**src/rtl/ahb2apb_bridge_gen.sv**
```systemverilog
// AHB-Lite to APB bridge: single AHB transfers become APB SETUP/ACCESS
// sequences to one of NUM_SLV equal-size slave regions starting at BASE_ADDR.
// Out-of-range addresses produce a two-cycle AHB ERROR response.
// Optional feature: define APB_PSLVERR_EN to turn Pslverr into an AHB ERROR.
module ahb2apb_bridge_gen #(
    parameter int unsigned       ADDR_W        = 32,
    parameter int unsigned       DATA_W        = 32,
    parameter int unsigned       NUM_SLV       = 3,
    parameter logic [ADDR_W-1:0] BASE_ADDR     = 32'h8000_0000,
    parameter int unsigned       SLV_SIZE_LOG2 = 26
) (
    input  logic               Hclk_i,
    input  logic               Hreset_i,
    input  logic               Hwrite_i,
    input  logic               Hreadyin_i,
    input  logic [1:0]         Htrans_i,
    input  logic [ADDR_W-1:0]  Haddr_i,
    input  logic [DATA_W-1:0]  Hwdata_i,
    input  logic [DATA_W-1:0]  Prdata_i,
    input  logic               Pready_i,
    input  logic               Pslverr_i,
    output logic [NUM_SLV-1:0] Pselx_o,
    output logic [ADDR_W-1:0]  Paddr_o,
    output logic [DATA_W-1:0]  Pwdata_o,
    output logic               Pwrite_o,
    output logic               Penable_o,
    output logic               Hreadyout_o,
    output logic [1:0]         Hresp_o,
    output logic [DATA_W-1:0]  Hrdata_o
);

    localparam int unsigned IdxW = (NUM_SLV > 1) ? $clog2(NUM_SLV) : 1;

    typedef enum logic [2:0] {
        StIdle, StWwait, StSetup, StAccess, StErr1, StErr2
    } state_e;

    state_e              state_q, state_d;
    logic [ADDR_W-1:0]   paddr_q, paddr_d;
    logic [DATA_W-1:0]   pwdata_q, pwdata_d;
    logic                pwrite_q, pwrite_d;
    logic [IdxW-1:0]     idx_q, idx_d;

    logic [ADDR_W-1:0]   off;
    logic [ADDR_W-1:0]   idx_full;
    logic                in_range;
    logic                valid;
    logic                capture;
    logic                slv_err;
    logic [NUM_SLV-1:0]  sel_onehot;
    logic                unused_sig;

`ifdef APB_PSLVERR_EN
    assign slv_err    = Pslverr_i;
    assign unused_sig = Htrans_i[0];
`else
    // Port kept for a uniform interface; errors from peripherals are dropped.
    assign slv_err    = 1'b0;
    assign unused_sig = Htrans_i[0] ^ Pslverr_i;
`endif

    // Address decode of the current AHB address phase
    always_comb begin
        off      = Haddr_i - BASE_ADDR;
        idx_full = off >> SLV_SIZE_LOG2;
        in_range = (Haddr_i >= BASE_ADDR) && (idx_full < ADDR_W'(NUM_SLV));
        valid    = Hreadyin_i && Htrans_i[1];
    end

    assign sel_onehot = NUM_SLV'(1) << idx_q;

    // Next-state and output decode
    always_comb begin
        state_d     = state_q;
        paddr_d     = paddr_q;
        pwdata_d    = pwdata_q;
        pwrite_d    = pwrite_q;
        idx_d       = idx_q;
        Pselx_o     = '0;
        Penable_o   = 1'b0;
        Hreadyout_o = 1'b1;
        Hresp_o     = 2'b00;
        capture     = 1'b0;

        unique case (state_q)
            StIdle: capture = 1'b1;
            StWwait: begin
                Hreadyout_o = 1'b0;
                pwdata_d    = Hwdata_i;
                state_d     = StSetup;
            end
            StSetup: begin
                Pselx_o     = sel_onehot;
                Hreadyout_o = 1'b0;
                state_d     = StAccess;
            end
            StAccess: begin
                Pselx_o   = sel_onehot;
                Penable_o = 1'b1;
                if (!Pready_i) begin
                    Hreadyout_o = 1'b0;
                end else if (slv_err) begin
                    Hreadyout_o = 1'b0;
                    Hresp_o     = 2'b01;
                    state_d     = StErr2;
                end else begin
                    capture = 1'b1;
                end
            end
            StErr1: begin
                Hreadyout_o = 1'b0;
                Hresp_o     = 2'b01;
                state_d     = StErr2;
            end
            StErr2: begin
                Hresp_o = 2'b01;
                capture = 1'b1;
            end
            default: state_d = StIdle;
        endcase

        // Any cycle that ends with Hreadyout=1 may accept the next address phase
        if (capture) begin
            state_d = StIdle;
            if (valid) begin
                paddr_d  = Haddr_i;
                pwrite_d = Hwrite_i;
                idx_d    = idx_full[IdxW-1:0];
                if (!in_range)     state_d = StErr1;
                else if (Hwrite_i) state_d = StWwait;
                else               state_d = StSetup;
            end
        end
    end

    // State and APB address/data registers, synchronous reset
    always_ff @(posedge Hclk_i) begin
        if (Hreset_i) begin
            state_q  <= StIdle;
            paddr_q  <= '0;
            pwdata_q <= '0;
            pwrite_q <= 1'b0;
            idx_q    <= '0;
        end else begin
            state_q  <= state_d;
            paddr_q  <= paddr_d;
            pwdata_q <= pwdata_d;
            pwrite_q <= pwrite_d;
            idx_q    <= idx_d;
        end
    end

    assign Paddr_o  = paddr_q;
    assign Pwdata_o = pwdata_q;
    assign Pwrite_o = pwrite_q;
    assign Hrdata_o = (state_q == StAccess) ? Prdata_i : '0;

endmodule

```
**config.mk**
```make
export PLATFORM = ihp-sg13g2
export DESIGN_NAME = ahb2apb_bridge_gen
export DESIGN_NICKNAME = d
export VERILOG_FILES = /design/src/rtl/ahb2apb_bridge_gen.sv
export SDC_FILE = /design/constraint.sdc
export NUM_CORES = 1
export LEC_CHECK = 0
export BUFFER_PORTS_ARGS = -buffer_cell sg13g2_buf_2
export CAP_MARGIN = 20
export CORE_MARGIN = 22
export CORE_UTILIZATION = 50
export DETAILED_ROUTE_END_ITERATION = 8
export PLACE_DENSITY = 0.95
export SLEW_MARGIN = 20
export SYNTH_ARGS = -nofsm -noshare
export SYNTH_HDL_FRONTEND = slang
export SYNTH_SLANG_ARGS = --single-unit
```
**constraint.sdc**
```tcl
create_clock -name Hclk_i -period 1.9 [get_ports Hclk_i]
set_clock_uncertainty 0.2 [all_clocks]
set_input_delay 0.38 -clock Hclk_i [delete_from_list [all_inputs] [get_ports Hclk_i]]
set_output_delay 0.38 -clock Hclk_i [all_outputs]
set_load 0.01 [all_outputs]
```
Word level (Yosys, flattened, before mapping)
Index checks and enable logic that the tools add are counted.
Storage, ports and cells
  output and inout port bits: 104
  logic and storage cells: 36
  input port bits: 104
  bits in registers: 70
Cells by class
  mux-type cells: 12
  add/subtract/negate cells: 1
  reductions and logical operators: 9
  shift-type cells: 1
  eq/ne operators: 6
  order comparisons: 2
Operators with widths (count)
  >= comparator 32 bit (second input constant): 1
  two-way mux 32 bit: 1
  subtractor 32 bit (second input constant): 1
  two-way mux 3 bit: 4
  case mux 3 bit (4 select lines): 1
  == test 3 x 2 -> 1 bit (second input constant): 2
  == test 3 bit (second input constant): 2
  < comparator 6 x 2 -> 1 bit (second input constant): 1
  OR reduction 2 bit: 3
  OR reduction 3 bit: 2
  case mux 1 bit (2 select lines): 2
  == test 3 x 1 -> 1 bit (second input constant): 1
  zero test 3 bit: 1
  two-way mux 1 bit: 3
  left shift 1 x 2 -> 3 bit (first input constant): 1
  logical AND 1 bit: 2
  two-way mux 2 bit: 1
  != test 2 x 1 -> 1 bit (second input constant): 1
  AND reduction 2 bit: 1

Logic depth before layout (Yosys ltp)
Gate-level depths: netlist of the first run.
  word-level depth: 6
  mapped depth: 6
  mapped depth without buffers: 4

Worst setup path after synthesis of the first run
OpenSTA, ideal clock, no wires.
  kind: input -> register
  start point: input Pready_i
  end point: register paddr_q[10] (netlist: Paddr_o[10])
  path slack: 532 ps
  stages: 6
  arrival time: 1046 ps
  setup time: 122 ps
  data required time: 1578 ps
  buffers on the path: 2
  cell sequence: nand3_1 > nand3b_1 > and4_1 > buf_8 > buf_16 > mux2_1
Between the ends
  word-level cells in the longest chain between the ends: 3
Ends and longest elaborated chain
  start: declaration: line 20  | input logic Pready_i,
  two-way mux 1 bit: line 100  | if (!Pready_i) begin
  case mux 1 bit (2 select lines): line 85  | unique case (state_q)
  AND reduction 2 bit (no source line)
  end signal: assignment: line 146  | paddr_q <= paddr_d;
  end: declaration: line 39  | logic [ADDR_W-1:0] paddr_q, paddr_d;
Every way passes these cells.
A chain may end at the register's enable or synchronous reset.

Worst setup path in the final report of the first run
  start point: register state_q[0]
  end point: output Hrdata_o[4]
Between the ends
  word-level cells in the longest chain between the ends: 2
Ends and longest elaborated chain
  start: declaration: line 38  | state_e state_q, state_d;
  start signal: assignment: line 139  | state_q <= StIdle;
  start signal: assignment: line 145  | state_q <= state_d;
  == test 3 x 2 -> 1 bit: line 156  | assign Hrdata_o = (state_q == StAccess) ? Prdata_i : '0;
  two-way mux 32 bit: line 156
  end: declaration: line 29  | output logic [DATA_W-1:0] Hrdata_o
Every way passes these cells.

==> results of run 1 <==
-- sequential cells by signal, indices dropped and copies added, names as in the netlist --
name	cells
Paddr_o	32
Pwrite_o	1
state_q	3
Pwdata_o	32
-- per-layer routing --
layer,GRT usage (%),up-vias
Metal5,0,-
Metal4,0.0382,0
Metal3,14.7,77
Metal2,24.5,1422
Metal1,-,1758
-- power by group through the flow --
stage | clock network [mW] | logic [mW] | registers [mW]
2_1_floorplan | 0 | 0.238 | 2.11
3_3_place_gp | 0 | 0.402 | 2.10
6_report | 1.05 | 0.423 | 2.08
3_5_place_dp | 0 | 0.416 | 2.10
4_1_cts | 1.07 | 0.419 | 2.08
5_1_grt | 1.14 | 0.458 | 2.09
-- synthesized netlist by cell type, drive strengths merged --
master,number,area [um^2]
a21o,5,63.5
a21oi,33,299
and2,34,308
and4,1,14.5
buf,27,343
dfrbpq,68,3330
inv,5,27.2
mux2,33,604
nand2,67,486
nand2b,3,27.2
nand3,1,9.07
nand3b,2,25.4
nand4,1,10.9
nor2,5,36.3
nor2b,65,590
nor3,3,27.2
nor4,1,10.9
o21ai,3,27.2
or2,2,18.1
tiehi,1,7.26
tielo,1,7.26
-- logic make-up after synthesis --
logic type | Yosys count
compound gates | 41
flops | 68
buf+inv | 32
other cells | 2
mux | 33
simple gates | 185
-- stage by stage --
step | setup slack, ns | std cells | hold WS, ns | power [mW] | util (%)
after global routing | 0.00720 | 674 | 0.000869 | 3.69 | 73.7
after floorplan | 0.532 | 428 | 0.103 | 2.35 | -
after global placement | 0.241 | 643 | 0.0851 | 2.50 | 69.7
after detailed placement | 0.218 | 643 | 0.0894 | 2.52 | 69.7
final | 0.101 | 674 | 0.0261 | 3.56 | 73.7
after CTS | 0.0300 | 672 | 0.00908 | 3.58 | 73.4
-- tightest hold or removal path: stages --
cell	delay, ns
buf_2	0.06
nand2_1	0.03
a21oi_1	0.05
-- worst min-delay path by stage --
stage | to | depth (start not counted)
2_1_floorplan | Pwdata_o[0] | 2
3_3_place_gp | Pwdata_o[28] | 2
3_5_place_dp | Pwdata_o[2] | 2
4_1_cts | Pwdata_o[19] | 3
5_1_grt | Pwdata_o[11] | 3
6_report | Pwdata_o[24] | 3
-- repair_timing --
| action | CTS | global route |
|---|---|---|
| gates resized for setup | 2 | 3 |
| setup endpoints to repair | 11 | 19 |
| hold buffers | 0 | 1 |
| setup buffers | 0 | 1 |
| pin swaps | 0 | 1 |
| endpoints found under the hold margin | 0 | 1 |
-- layout make-up --
cell class	count	area, um^2
flip-flops and latches	68	3330
fillers	561	3230
multi-input cells	259	2560
repair buffers	244	2160
tie cells	69	501
clock buffers	17	392
clock inverters	12	65.3
inverters	5	27.2
==> report_table.html, run 1 <==
<table>
<tr><th>Metric</th><th>Value</th></tr>
<tr><th colspan="2">Logic synthesis</th></tr>
<tr><td>Post-synthesis compound-gate area fraction</td><td>6.22%</td></tr>
<tr><td>Share of synthesized area occupied by flip-flops and latches</td><td>53.1%</td></tr>
<tr><td>Cell area after synthesis</td><td>6270 um^2</td></tr>
<tr><td>Largest family of logic cells by synthesized area</td><td>simple AND/OR/NAND/NOR gates</td></tr>
<tr><td>Cells after synthesis</td><td>361</td></tr>
<tr><td>Yosys Warn Count</td><td>1</td></tr>
<tr><td>Mux cell area share after synthesis</td><td>9.63%</td></tr>
<tr><td>Area share of xor/xnor cells in the synthesized design</td><td>0%</td></tr>
<tr><td>Number of register bits inferred by synthesis</td><td>68</td></tr>
<tr><td>Avg Inst Size Synth</td><td>17.4 um^2</td></tr>
<tr><td>Library cells used by synthesis</td><td>24</td></tr>
<tr><td>Share of synthesized cell area in and, or, nand and nor gates</td><td>24.9%</td></tr>
<tr><th colspan="2">Global routing</th></tr>
<tr><td>Pin count of the biggest net entering global routing</td><td>17</td></tr>
<tr><td>Via count of the first global-routing pass</td><td>3277</td></tr>
<tr><td>Remaining Overflow, GRT</td><td>0</td></tr>
<tr><td>Number of antenna violations at the first check in global routing</td><td>0</td></tr>
<tr><td>Gr usage total</td><td>9.53%</td></tr>
<tr><td>First-pass GRT wire length</td><td>24800 um</td></tr>
<tr><th colspan="2">STA</th></tr>
<tr><td>Unrepaired setup endpoints after global routing</td><td>no</td></tr>
<tr><td>Sum Neg Setup Slack</td><td>0 ns</td></tr>
<tr><td>Headroom to the max-slew limit</td><td>90.0%</td></tr>
<tr><td>Min Clock Period, post-route</td><td>1.80 ns</td></tr>
<tr><td>Endpoints failing setup</td><td>0</td></tr>
<tr><td>Final critical-path share of the clock period</td><td>94.7%</td></tr>
<tr><td>Pins over their fanout limit</td><td>1</td></tr>
<tr><td>Transition time at the pin with the least slew margin</td><td>0.250 ns</td></tr>
<tr><td>FMAX</td><td>0.556 GHz</td></tr>
<tr><td>Final Hold Violating Endpoints</td><td>0</td></tr>
<tr><td>Final number of max-transition violations</td><td>0</td></tr>
<tr><th colspan="2">Place</th></tr>
<tr><td>Half-perimeter wire length after detailed placement</td><td>15200 um</td></tr>
<tr><td>Total of buffers placed on input and output ports</td><td>204</td></tr>
<tr><td>Area of placed instances</td><td>8540 um^2</td></tr>
<tr><td>RePlAce Congestion</td><td>0.655</td></tr>
<tr><th colspan="2">Worst setup path</th></tr>
<tr><td>Worst reg-to-reg path cell count</td><td>5</td></tr>
<tr><td>CP max FO</td><td>8</td></tr>
<tr><td>Kind of capture point of the worst setup path</td><td>output pin</td></tr>
<tr><td>Crit path from</td><td>state_q[0]</td></tr>
<tr><td>Origin of the critical flop-to-flop path</td><td>state_q[2]</td></tr>
<tr><td>Crit path capture</td><td>Hrdata_o[4]</td></tr>
<tr><td>Worst setup slack for register-to-register paths</td><td>0.43 ns</td></tr>
<tr><td>Category of the critical setup timing path</td><td>register to output pin</td></tr>
<tr><td>Count of cell instances traversed by the critical path</td><td>6</td></tr>
<tr><td>Count of buffer and inverter cells on the critical path</td><td>4</td></tr>
<tr><td>CP max stage delay</td><td>0.22 ns</td></tr>
<tr><td>Most repeated library cell on the critical path</td><td>buf_2</td></tr>
<tr><td>Data arrival time of the worst path</td><td>1.22 ns</td></tr>
<tr><td>Critical Path, Cell by Cell</td><td>nand3b_1 -&gt; inv_1 -&gt; buf_2 -&gt; buf_2 -&gt; and2_1 -&gt; buf_2</td></tr>
<tr><td>Critical Path RT</td><td>1.32 ns</td></tr>
<tr><td>Startpoint types</td><td>register</td></tr>
<tr><td>Cell class contributing the biggest share of worst-path delay</td><td>buffers and inverters</td></tr>
<tr><td>Master of the slowest instance on the critical path</td><td>dfrbpq_1</td></tr>
<tr><td>Reg-to-reg endpoint</td><td>Paddr_o[29]</td></tr>
<tr><th colspan="2">Outcome</th></tr>
<tr><td>Violated checks</td><td>max-fanout violations</td></tr>
<tr><td>Status</td><td>finished, violations left</td></tr>
<tr><th colspan="2">Final layout</th></tr>
<tr><td>Share of layout cells above drive strength 1</td><td>34.0%</td></tr>
<tr><td>Most frequent standard cell in the layout excluding fill and tap cells</td><td>buf_2</td></tr>
<tr><td>Number of antenna cells inserted</td><td>0</td></tr>
<tr><td>Layout Cell Area excl Fill</td><td>9030 um^2</td></tr>
<tr><td>Count of nets after finishing</td><td>768</td></tr>
<tr><td>Leading cell types in the layout, fill and taps excluded</td><td>buf_2, tiehi, dfrbpq_1, nand2_1, nor2b_1</td></tr>
<tr><td>Post-synthesis to final-layout area growth</td><td>44.0%</td></tr>
<tr><th colspan="2">Floorplanning</th></tr>
<tr><td>FP Rows</td><td>29</td></tr>
<tr><td>Width of the die</td><td>156 um</td></tr>
<tr><td>Full die area</td><td>24300 um^2</td></tr>
<tr><td>Inserted tap cell count</td><td>0</td></tr>
<tr><td>Core ar.</td><td>12300 um^2</td></tr>
<tr><td>Height of the die</td><td>156 um</td></tr>
<tr><td>Starting utilization of the core area</td><td>51.2%</td></tr>
<tr><td>Top-level port count</td><td>208</td></tr>
<tr><th colspan="2">Pwr</th></tr>
<tr><td>Clock network fraction of total power</td><td>29.6%</td></tr>
<tr><td>Leak</td><td>262 nW</td></tr>
<tr><td>Internal cell power</td><td>2.93 mW</td></tr>
<tr><td>Sequential cell fraction of total power</td><td>58.5%</td></tr>
<tr><td>Relative contribution of combinational cells to total power</td><td>11.9%</td></tr>
<tr><td>Worst VDD drop</td><td>0.00537 V</td></tr>
<tr><td>Switching power summed over all nets</td><td>634 uW</td></tr>
<tr><td>Total power per unit cell area</td><td>394 nW/um^2</td></tr>
<tr><td>Fraction of power spent switching nets</td><td>17.8%</td></tr>
<tr><th colspan="2">Detailed routing</th></tr>
<tr><td>Length of routed wiring on Metal2</td><td>8990 um</td></tr>
<tr><td>Length of routed Metal3 wiring</td><td>8180 um</td></tr>
<tr><td>WL/cell</td><td>26.1 um</td></tr>
<tr><td>Wire length on Metal4</td><td>421 um</td></tr>
<tr><td>DRC errors left</td><td>0</td></tr>
<tr><td>Detail-routed via count per cell</td><td>4.83</td></tr>
<tr><td>Count of routing violations after the opening detailed-route iteration</td><td>195</td></tr>
<tr><td>Highest metal layer with signal wires</td><td>Metal4</td></tr>
<tr><td>First-pass detailed-route iteration total</td><td>4</td></tr>
<tr><td>Total vias in the final route</td><td>3257</td></tr>
<tr><td>Routed WL</td><td>17600 um</td></tr>
<tr><td>Post-detailed-route count of antenna-violating nets</td><td>0</td></tr>
<tr><th colspan="2">Clock network</th></tr>
<tr><td>Cell chosen for the clock root</td><td>buf_4</td></tr>
<tr><td>CTS tree</td><td>built</td></tr>
<tr><td>Maximum count of clock buffers along a single path</td><td>2</td></tr>
<tr><td>Clock transition time at the flip-flop clock pins of the worst setup and hold paths</td><td>0.03 ns</td></tr>
<tr><td>Number of buffers created by CTS</td><td>17</td></tr>
<tr><td>Clock sink count</td><td>68</td></tr>
<tr><td>H-tree levels</td><td>4</td></tr>
<tr><td>Later-pin clock latency in the skew report</td><td>0.32 ns</td></tr>
<tr><th colspan="2">Flow run</th></tr>
<tr><td>Maximum Capacitance Violations</td><td>0</td></tr>
<tr><th colspan="2">Hold path</th></tr>
<tr><td>Tightest Hold Check Type</td><td>primary input to register</td></tr>
<tr><td>Worst hold start</td><td>Hwdata_i[24]</td></tr>
</table>
Power figures use the tool's default switching activity.
==> inputs of run 2 (changes only) <==
--- a/config.mk
+++ b/config.mk
@@ -11,6 +11,7 @@
 export CORE_UTILIZATION = 50
 export DETAILED_ROUTE_END_ITERATION = 8
 export PLACE_DENSITY = 0.95
+export RECOVER_POWER = 25
 export SLEW_MARGIN = 20
 export SYNTH_ARGS = -nofsm -noshare
 export SYNTH_HDL_FRONTEND = slang
==> report_table.html, run 2 (synthesis gave the netlist of run 1 again) <==
<table>
<tr><th>Metric</th><th>Value</th></tr>
<tr><th colspan="2">Pwr</th></tr>
<tr><td>Worst VDD drop</td><td>0.00537 V (about the same)</td></tr>
<tr><td>Pwr Total</td><td>3.55 mW (-0.22%)</td></tr>
<tr><td>Total power per unit cell area</td><td>396 nW/um^2 (+0.55%)</td></tr>
<tr><td>Leak</td><td>262 nW (-0.35%)</td></tr>
<tr><th colspan="2">Detailed routing</th></tr>
<tr><td>DRC errors left</td><td>0 (unchanged)</td></tr>
<tr><td>Routed WL</td><td>17500 um (-0.36%)</td></tr>
<tr><td>First-pass detailed-route iteration total</td><td>4 (unchanged)</td></tr>
<tr><td>Post-detailed-route count of antenna-violating nets</td><td>0 (unchanged)</td></tr>
<tr><td>Total vias in the final route</td><td>3274 (+0.52%)</td></tr>
<tr><td>Detail-routed via count per cell</td><td>4.86 (+0.52%)</td></tr>
<tr><td>Count of routing violations after the opening detailed-route iteration</td><td>201 (+3.1%)</td></tr>
<tr><td>WL/cell</td><td>26.0 um (-0.36%)</td></tr>
<tr><th colspan="2">Outcome</th></tr>
<tr><td>Violated checks</td><td>max-fanout violations</td></tr>
<tr><td>Status</td><td>finished, violations left</td></tr>
<tr><th colspan="2">STA</th></tr>
<tr><td>Tightest hold margin</td><td>0.0239 ns (-0.00222 ns)</td></tr>
<tr><td>FMAX</td><td>0.555 GHz (-0.15%)</td></tr>
<tr><td>Transition time at the pin with the least slew margin</td><td>0.250 ns (unchanged)</td></tr>
<tr><td>Endpoints failing setup</td><td>0 (unchanged)</td></tr>
<tr><td>Final number of max-transition violations</td><td>0 (unchanged)</td></tr>
<tr><td>Min Clock Period, post-route</td><td>1.80 ns (+0.00277 ns)</td></tr>
<tr><td>Final Hold Violating Endpoints</td><td>0 (unchanged)</td></tr>
<tr><td>Pins over their fanout limit</td><td>1 (unchanged)</td></tr>
<tr><td>Final critical-path share of the clock period</td><td>94.8% (+0.15 points)</td></tr>
<tr><td>Unrepaired setup endpoints after global routing</td><td>no</td></tr>
<tr><td>Sum Neg Setup Slack</td><td>0 ns (unchanged)</td></tr>
<tr><td>Headroom to the max-slew limit</td><td>90.0% (unchanged)</td></tr>
<tr><th colspan="2">Worst setup path</th></tr>
<tr><td>Cell class contributing the biggest share of worst-path delay</td><td>buffers and inverters</td></tr>
<tr><td>Most repeated library cell on the critical path</td><td>buf_2</td></tr>
<tr><td>Category of the critical setup timing path</td><td>register to output pin</td></tr>
<tr><td>Critical Path, Cell by Cell</td><td>nand3b_1 -&gt; inv_1 -&gt; buf_2 -&gt; buf_2 -&gt; and2_1 -&gt; buf_2</td></tr>
<tr><td>Critical Path RT</td><td>1.32 ns (about the same)</td></tr>
<tr><td>CP max FO</td><td>8 (unchanged)</td></tr>
<tr><td>Data arrival time of the worst path</td><td>1.22 ns (about the same)</td></tr>
<tr><td>Worst reg-to-reg path cell count</td><td>5 (unchanged)</td></tr>
<tr><td>Startpoint types</td><td>register</td></tr>
<tr><td>Count of cell instances traversed by the critical path</td><td>6 (unchanged)</td></tr>
<tr><td>Kind of capture point of the worst setup path</td><td>output pin</td></tr>
<tr><td>Count of buffer and inverter cells on the critical path</td><td>4 (unchanged)</td></tr>
<tr><td>CP max stage delay</td><td>0.22 ns (about the same)</td></tr>
<tr><td>Master of the slowest instance on the critical path</td><td>dfrbpq_1</td></tr>
<tr><th colspan="2">Clock network</th></tr>
<tr><td>Clock sink count</td><td>68 (unchanged)</td></tr>
<tr><td>Clock transition time at the flip-flop clock pins of the worst setup and hold paths</td><td>0.03 ns (about the same)</td></tr>
<tr><td>Later-pin clock latency in the skew report</td><td>0.33 ns (about the same)</td></tr>
<tr><td>CTS tree</td><td>built</td></tr>
<tr><td>H-tree levels</td><td>4 (unchanged)</td></tr>
<tr><td>Cell chosen for the clock root</td><td>buf_4</td></tr>
<tr><td>Maximum count of clock buffers along a single path</td><td>2 (unchanged)</td></tr>
<tr><td>Number of buffers created by CTS</td><td>17 (unchanged)</td></tr>
<tr><th colspan="2">Global routing</th></tr>
<tr><td>Via count of the first global-routing pass</td><td>3277 (unchanged)</td></tr>
<tr><td>Number of antenna violations at the first check in global routing</td><td>0 (unchanged)</td></tr>
<tr><td>First-pass GRT wire length</td><td>24800 um (unchanged)</td></tr>
<tr><td>Gr usage total</td><td>9.53% (unchanged)</td></tr>
<tr><td>Remaining Overflow, GRT</td><td>0 (unchanged)</td></tr>
<tr><td>Pin count of the biggest net entering global routing</td><td>17 (unchanged)</td></tr>
<tr><th colspan="2">Place</th></tr>
<tr><td>Half-perimeter wire length after detailed placement</td><td>15200 um (unchanged)</td></tr>
<tr><td>Total of buffers placed on input and output ports</td><td>204 (unchanged)</td></tr>
<tr><td>RePlAce Congestion</td><td>0.655 (unchanged)</td></tr>
<tr><th colspan="2">Floorplanning</th></tr>
<tr><td>Height of the die</td><td>156 um (unchanged)</td></tr>
<tr><td>Starting utilization of the core area</td><td>51.2% (unchanged)</td></tr>
<tr><td>FP Rows</td><td>29 (unchanged)</td></tr>
<tr><td>Top-level port count</td><td>208 (unchanged)</td></tr>
<tr><td>Full die area</td><td>24300 um^2 (unchanged)</td></tr>
<tr><td>Width of the die</td><td>156 um (unchanged)</td></tr>
<tr><td>Inserted tap cell count</td><td>0 (unchanged)</td></tr>
<tr><td>Core ar.</td><td>12300 um^2 (unchanged)</td></tr>
<tr><th colspan="2">Final layout</th></tr>
<tr><td>Share of layout cells above drive strength 1</td><td>28.3% (-5.6 points)</td></tr>
<tr><td>Count of nets after finishing</td><td>768 (unchanged)</td></tr>
<tr><td>Number of antenna cells inserted</td><td>0 (unchanged)</td></tr>
<tr><td>Leading cell types in the layout, fill and taps excluded</td><td>buf_2, buf_1, tiehi</td></tr>
<tr><td>Most frequent standard cell in the layout excluding fill and tap cells</td><td>buf_2</td></tr>
<tr><td>Post-synthesis to final-layout area growth</td><td>42.9%</td></tr>
<tr><th colspan="2">Flow run</th></tr>
<tr><td>Maximum Capacitance Violations</td><td>0 (unchanged)</td></tr>
<tr><th colspan="2">Hold path</th></tr>
<tr><td>Tightest Hold Check Type</td><td>primary input to register</td></tr>
<tr><td>Worst Hold Depth</td><td>3 (unchanged)</td></tr>
</table>
run 2: cell types whose count changed in the layout (fill, tap and decap cells not counted):
cell | before | now
buf_1 | 35 | 73
buf_2 | 208 | 170
run 2: final cells by class:
| cell class | instances | area, um^2 |
|---|---|---|
| sequential | 68 | 3330 |
| fill | 583 | 3290 |
| multi-input combinational | 259 | 2560 |
| timing repair buffer | 244 | 2090 |
| tie | 69 | 501 |
| clock buffer | 17 | 392 |
| clock inverter | 12 | 65.3 |
| inverter | 5 | 27.2 |
run 2: power by group:
| part | internal (mW) | switching [mW] |
|---|---|---|
| registers | 2.05 | 0.0297 |
| logic | 0.211 | 0.202 |
| clock network | 0.652 | 0.403 |
run 2: worst paths after layout:
check / start / to / slack (ns)
max: state_q[0] / Hrdata_o[4] / 0.1
min: Hwdata_i[24] / Pwdata_o[24] / 0.02
max reg2reg: state_q[2] / Paddr_o[29] / 0.43
min reg2reg: Pwdata_o[19] / Pwdata_o[19] / 0.10
run 2: metrics by stage:
stage	instance area [um^2]	setup WS [ns]	instances	utilization, %
final	8960	0.0979	674	73.1
after global routing	8960	0.00720	674	73.1
after CTS	9000	0.0300	672	73.4
after detailed placement	8540	0.218	643	69.7
after global placement	8540	0.241	643	69.7
after floorplan	6760	0.532	428	-
run 2: what timing repair did:
item / 4_1_cts / 5_1_grt
pin swaps: 0 / 1
resized for setup: 2 / 3
hold buffers: 0 / 1
endpoints found under the setup margin: 11 / 19
setup buffers: 0 / 1
endpoints found under the hold margin: 0 / 1
run 2: worst reg2reg max path, stage by stage, from the launching register on:
cell and delay [ns]:
dfrbpq_1 0.18, buf_1 0.14, nand3b_1 0.14, and4_1 0.25, buf_1 0.23, mux2_1 0.21
run 2: layer usage:
| metal | part of all wire (%) | global-route usage [%] | routed length [um] |
|---|---|---|---|
| Metal4 | 2.0 | 0.0382 | 347 |
| Metal2 | 52 | 24.5 | 9040 |
| Metal5 | 0 | 0 | 0 |
| Metal3 | 46 | 14.7 | 8150 |
==> inputs of run 3 (changes only) <==
--- a/config.mk
+++ b/config.mk
@@ -9,9 +9,11 @@
 export CAP_MARGIN = 20
 export CORE_MARGIN = 22
 export CORE_UTILIZATION = 50
+export CTS_BUF_LIST = sg13g2_buf_8 sg13g2_buf_16
 export DETAILED_ROUTE_END_ITERATION = 8
 export PLACE_DENSITY = 0.95
 export RECOVER_POWER = 25
+export SKIP_CTS_REPAIR_TIMING = 1
 export SLEW_MARGIN = 20
 export SYNTH_ARGS = -nofsm -noshare
 export SYNTH_HDL_FRONTEND = slang
==> report_table.html, run 3 (synthesis gave the netlist of run 1 again) <==
<table>
<tr><th>Metric</th><th>Value</th></tr>
<tr><th colspan="2">Pwr</th></tr>
<tr><td>Leak</td><td>255 nW (-2.4%)</td></tr>
<tr><td>Total power per unit cell area</td><td>461 nW/um^2 (+16%)</td></tr>
<tr><td>Worst VDD drop</td><td>0.00772 V (+44%)</td></tr>
<tr><td>Pwr Total</td><td>4.28 mW (+21%)</td></tr>
<tr><th colspan="2">Detailed routing</th></tr>
<tr><td>Post-detailed-route count of antenna-violating nets</td><td>0 (unchanged)</td></tr>
<tr><td>Total vias in the final route</td><td>3260 (-0.43%)</td></tr>
<tr><td>Count of routing violations after the opening detailed-route iteration</td><td>197 (-2.0%)</td></tr>
<tr><td>First-pass detailed-route iteration total</td><td>4 (unchanged)</td></tr>
<tr><td>Length of routed wiring on Metal2</td><td>9250 um (+2.4%)</td></tr>
<tr><td>Detail-routed via count per cell</td><td>4.85 (-0.13%)</td></tr>
<tr><td>Length of routed Metal3 wiring</td><td>8200 um (+0.59%)</td></tr>
<tr><td>WL/cell</td><td>26.7 um (+2.8%)</td></tr>
<tr><td>DRC errors left</td><td>0 (unchanged)</td></tr>
<tr><td>Highest metal layer with signal wires</td><td>Metal5</td></tr>
<tr><td>Routed WL</td><td>18000 um (+2.5%)</td></tr>
<tr><td>Wire length on Metal4</td><td>523 um (+51%)</td></tr>
<tr><th colspan="2">STA</th></tr>
<tr><td>Sum Neg Setup Slack</td><td>0 ns (unchanged)</td></tr>
<tr><td>Pins over their fanout limit</td><td>1 (unchanged)</td></tr>
<tr><td>Tightest hold margin</td><td>0.0651 ns (+0.0412 ns)</td></tr>
<tr><td>Transition time at the pin with the least slew margin</td><td>0.252 ns (+0.00165 ns)</td></tr>
<tr><td>Final critical-path share of the clock period</td><td>97.9% (+3.1 points)</td></tr>
<tr><td>FMAX</td><td>0.537 GHz (-3.1%)</td></tr>
<tr><td>Headroom to the max-slew limit</td><td>89.9% (about the same)</td></tr>
<tr><td>Endpoints failing setup</td><td>0 (unchanged)</td></tr>
<tr><td>Crit path setup slack, layout</td><td>0.0393 ns (-0.0586 ns)</td></tr>
<tr><td>Unrepaired setup endpoints after global routing</td><td>yes</td></tr>
<tr><td>Final number of max-transition violations</td><td>0 (unchanged)</td></tr>
<tr><td>Final Hold Violating Endpoints</td><td>0 (unchanged)</td></tr>
<tr><td>Min Clock Period, post-route</td><td>1.86 ns (+0.0586 ns)</td></tr>
<tr><th colspan="2">Worst setup path</th></tr>
<tr><td>Origin of the critical flop-to-flop path</td><td>state_q[1]</td></tr>
<tr><td>Master of the slowest instance on the critical path</td><td>dfrbpq_1</td></tr>
<tr><td>Data arrival time of the worst path</td><td>1.28 ns (+0.06 ns)</td></tr>
<tr><td>Crit path capture</td><td>Hrdata_o[9]</td></tr>
<tr><td>CP max stage delay</td><td>0.23 ns (about the same)</td></tr>
<tr><td>Worst reg-to-reg path cell count</td><td>5 (unchanged)</td></tr>
<tr><td>Startpoint types</td><td>register</td></tr>
<tr><td>Worst setup slack for register-to-register paths</td><td>0.43 ns (about the same)</td></tr>
<tr><td>Crit path from</td><td>state_q[1]</td></tr>
<tr><td>Critical Path, Cell by Cell</td><td>nand3b_1 -&gt; inv_1 -&gt; buf_1 -&gt; buf_2 -&gt; and2_1 -&gt; buf_2</td></tr>
<tr><td>CP max FO</td><td>8 (unchanged)</td></tr>
<tr><td>Critical Path RT</td><td>1.32 ns (about the same)</td></tr>
<tr><td>Category of the critical setup timing path</td><td>register to output pin</td></tr>
<tr><td>Kind of capture point of the worst setup path</td><td>output pin</td></tr>
<tr><td>Reg-to-reg endpoint</td><td>Paddr_o[29]</td></tr>
<tr><td>Most repeated library cell on the critical path</td><td>buf_2</td></tr>
<tr><th colspan="2">Clock network</th></tr>
<tr><td>CTS tree</td><td>built</td></tr>
<tr><td>Clock transition time at the flip-flop clock pins of the worst setup and hold paths</td><td>0.03 ns (about the same)</td></tr>
<tr><td>Number of buffers created by CTS</td><td>17 (unchanged)</td></tr>
<tr><td>Later-pin clock latency in the skew report</td><td>0.29 ns (-0.04 ns)</td></tr>
<tr><td>Cell chosen for the clock root</td><td>buf_8</td></tr>
<tr><td>Clock sink count</td><td>68 (unchanged)</td></tr>
<tr><td>Maximum count of clock buffers along a single path</td><td>2 (unchanged)</td></tr>
<tr><td>H-tree levels</td><td>4 (unchanged)</td></tr>
<tr><th colspan="2">Final layout</th></tr>
<tr><td>Post-synthesis to final-layout area growth</td><td>48.1%</td></tr>
<tr><td>Leading cell types in the layout, fill and taps excluded</td><td>buf_2, buf_1, dfrbpq_1, tiehi, nand2_1</td></tr>
<tr><td>Share of layout cells above drive strength 1</td><td>28.1% (-0.21 points)</td></tr>
<tr><td>Count of nets after finishing</td><td>766 (-0.26%)</td></tr>
<tr><td>Most frequent standard cell in the layout excluding fill and tap cells</td><td>buf_2</td></tr>
<tr><td>Number of antenna cells inserted</td><td>0 (unchanged)</td></tr>
<tr><td>Layout Cell Area excl Fill</td><td>9300 um^2 (+3.7%)</td></tr>
<tr><th colspan="2">Global routing</th></tr>
<tr><td>Via count of the first global-routing pass</td><td>3275 (-0.061%)</td></tr>
<tr><td>Pin count of the biggest net entering global routing</td><td>17 (unchanged)</td></tr>
<tr><td>Gr usage total</td><td>9.70% (+0.17 points)</td></tr>
<tr><td>Number of antenna violations at the first check in global routing</td><td>0 (unchanged)</td></tr>
<tr><td>First-pass GRT wire length</td><td>25200 um (+1.9%)</td></tr>
<tr><td>Remaining Overflow, GRT</td><td>0 (unchanged)</td></tr>
<tr><th colspan="2">Place</th></tr>
<tr><td>Area of placed instances</td><td>8540 um^2 (unchanged)</td></tr>
<tr><td>DP Worst Slack</td><td>0.218 ns (unchanged)</td></tr>
<tr><td>Half-perimeter wire length after detailed placement</td><td>15200 um (unchanged)</td></tr>
<tr><td>Total of buffers placed on input and output ports</td><td>204 (unchanged)</td></tr>
<tr><td>RePlAce Congestion</td><td>0.655 (unchanged)</td></tr>
<tr><th colspan="2">Floorplanning</th></tr>
<tr><td>Starting utilization of the core area</td><td>51.2% (unchanged)</td></tr>
<tr><td>Top-level port count</td><td>208 (unchanged)</td></tr>
<tr><td>Full die area</td><td>24300 um^2 (unchanged)</td></tr>
<tr><td>FP Rows</td><td>29 (unchanged)</td></tr>
<tr><td>Inserted tap cell count</td><td>0 (unchanged)</td></tr>
<tr><td>Height of the die</td><td>156 um (unchanged)</td></tr>
<tr><td>Width of the die</td><td>156 um (unchanged)</td></tr>
<tr><td>Core ar.</td><td>12300 um^2 (unchanged)</td></tr>
<tr><th colspan="2">Hold path</th></tr>
<tr><td>Worst hold start</td><td>Hwdata_i[11]</td></tr>
<tr><td>Tightest Hold Check Type</td><td>primary input to register</td></tr>
<tr><th colspan="2">Outcome</th></tr>
<tr><td>Status</td><td>finished, violations left</td></tr>
<tr><td>Violated checks</td><td>max-fanout violations</td></tr>
<tr><th colspan="2">Flow run</th></tr>
<tr><td>Maximum Capacitance Violations</td><td>0 (unchanged)</td></tr>
</table>
run 3: how the worst min path moves through the flow:
stage / end / cells past startpoint / slack [ns]
2_1_floorplan: Pwdata_o[0] / 2 / 0.10
3_3_place_gp: Pwdata_o[28] / 2 / 0.09
3_5_place_dp: Pwdata_o[2] / 2 / 0.09
4_1_cts: Pwdata_o[11] / 3 / 0.05
5_1_grt: Pwdata_o[2] / 3 / 0.04
6_report: Pwdata_o[11] / 3 / 0.07
run 3: final cells by class:
type	instances	area, um^2
flip-flops and latches	68	3330
multi-input cells	259	2560
inverters	5	27.2
clock buffers	17	749
fillers	544	2960
repair buffers	242	2060
tie cells	69	501
clock inverters	12	65.3
run 3: critical path: cells and delay by family, from the launching register on:
family / cells / cell delay [ns]
buf+inv: 4 / 0.48
simple gates: 2 / 0.28
flops: 1 / 0.23
run 3: where the power goes:
group / switching (mW) / internal (mW) / total, mW
logic: 0.203 / 0.210 / 0.413
registers: 0.0299 / 2.06 / 2.09
clock network: 0.508 / 1.28 / 1.78
total: 0.741 / 3.54 / 4.28
run 3: routing by layer:
| layer | track usage (%) | vias up |
|---|---|---|
| Metal1 | - | 1758 |
| Metal5 | 0 | - |
| Metal2 | 24.8 | 1423 |
| Metal3 | 14.9 | 77 |
| Metal4 | 0.306 | 2 |
run 3: through the flow:
| stage | cells | util, % |
|---|---|---|
| 6_report | 672 | 75.8 |
| 5_1_grt | 672 | 75.8 |
| 4_1_cts | 672 | 76.3 |
| 3_5_place_dp | 643 | 69.7 |
| 3_3_place_gp | 643 | 69.7 |
| 2_1_floorplan | 428 | - |
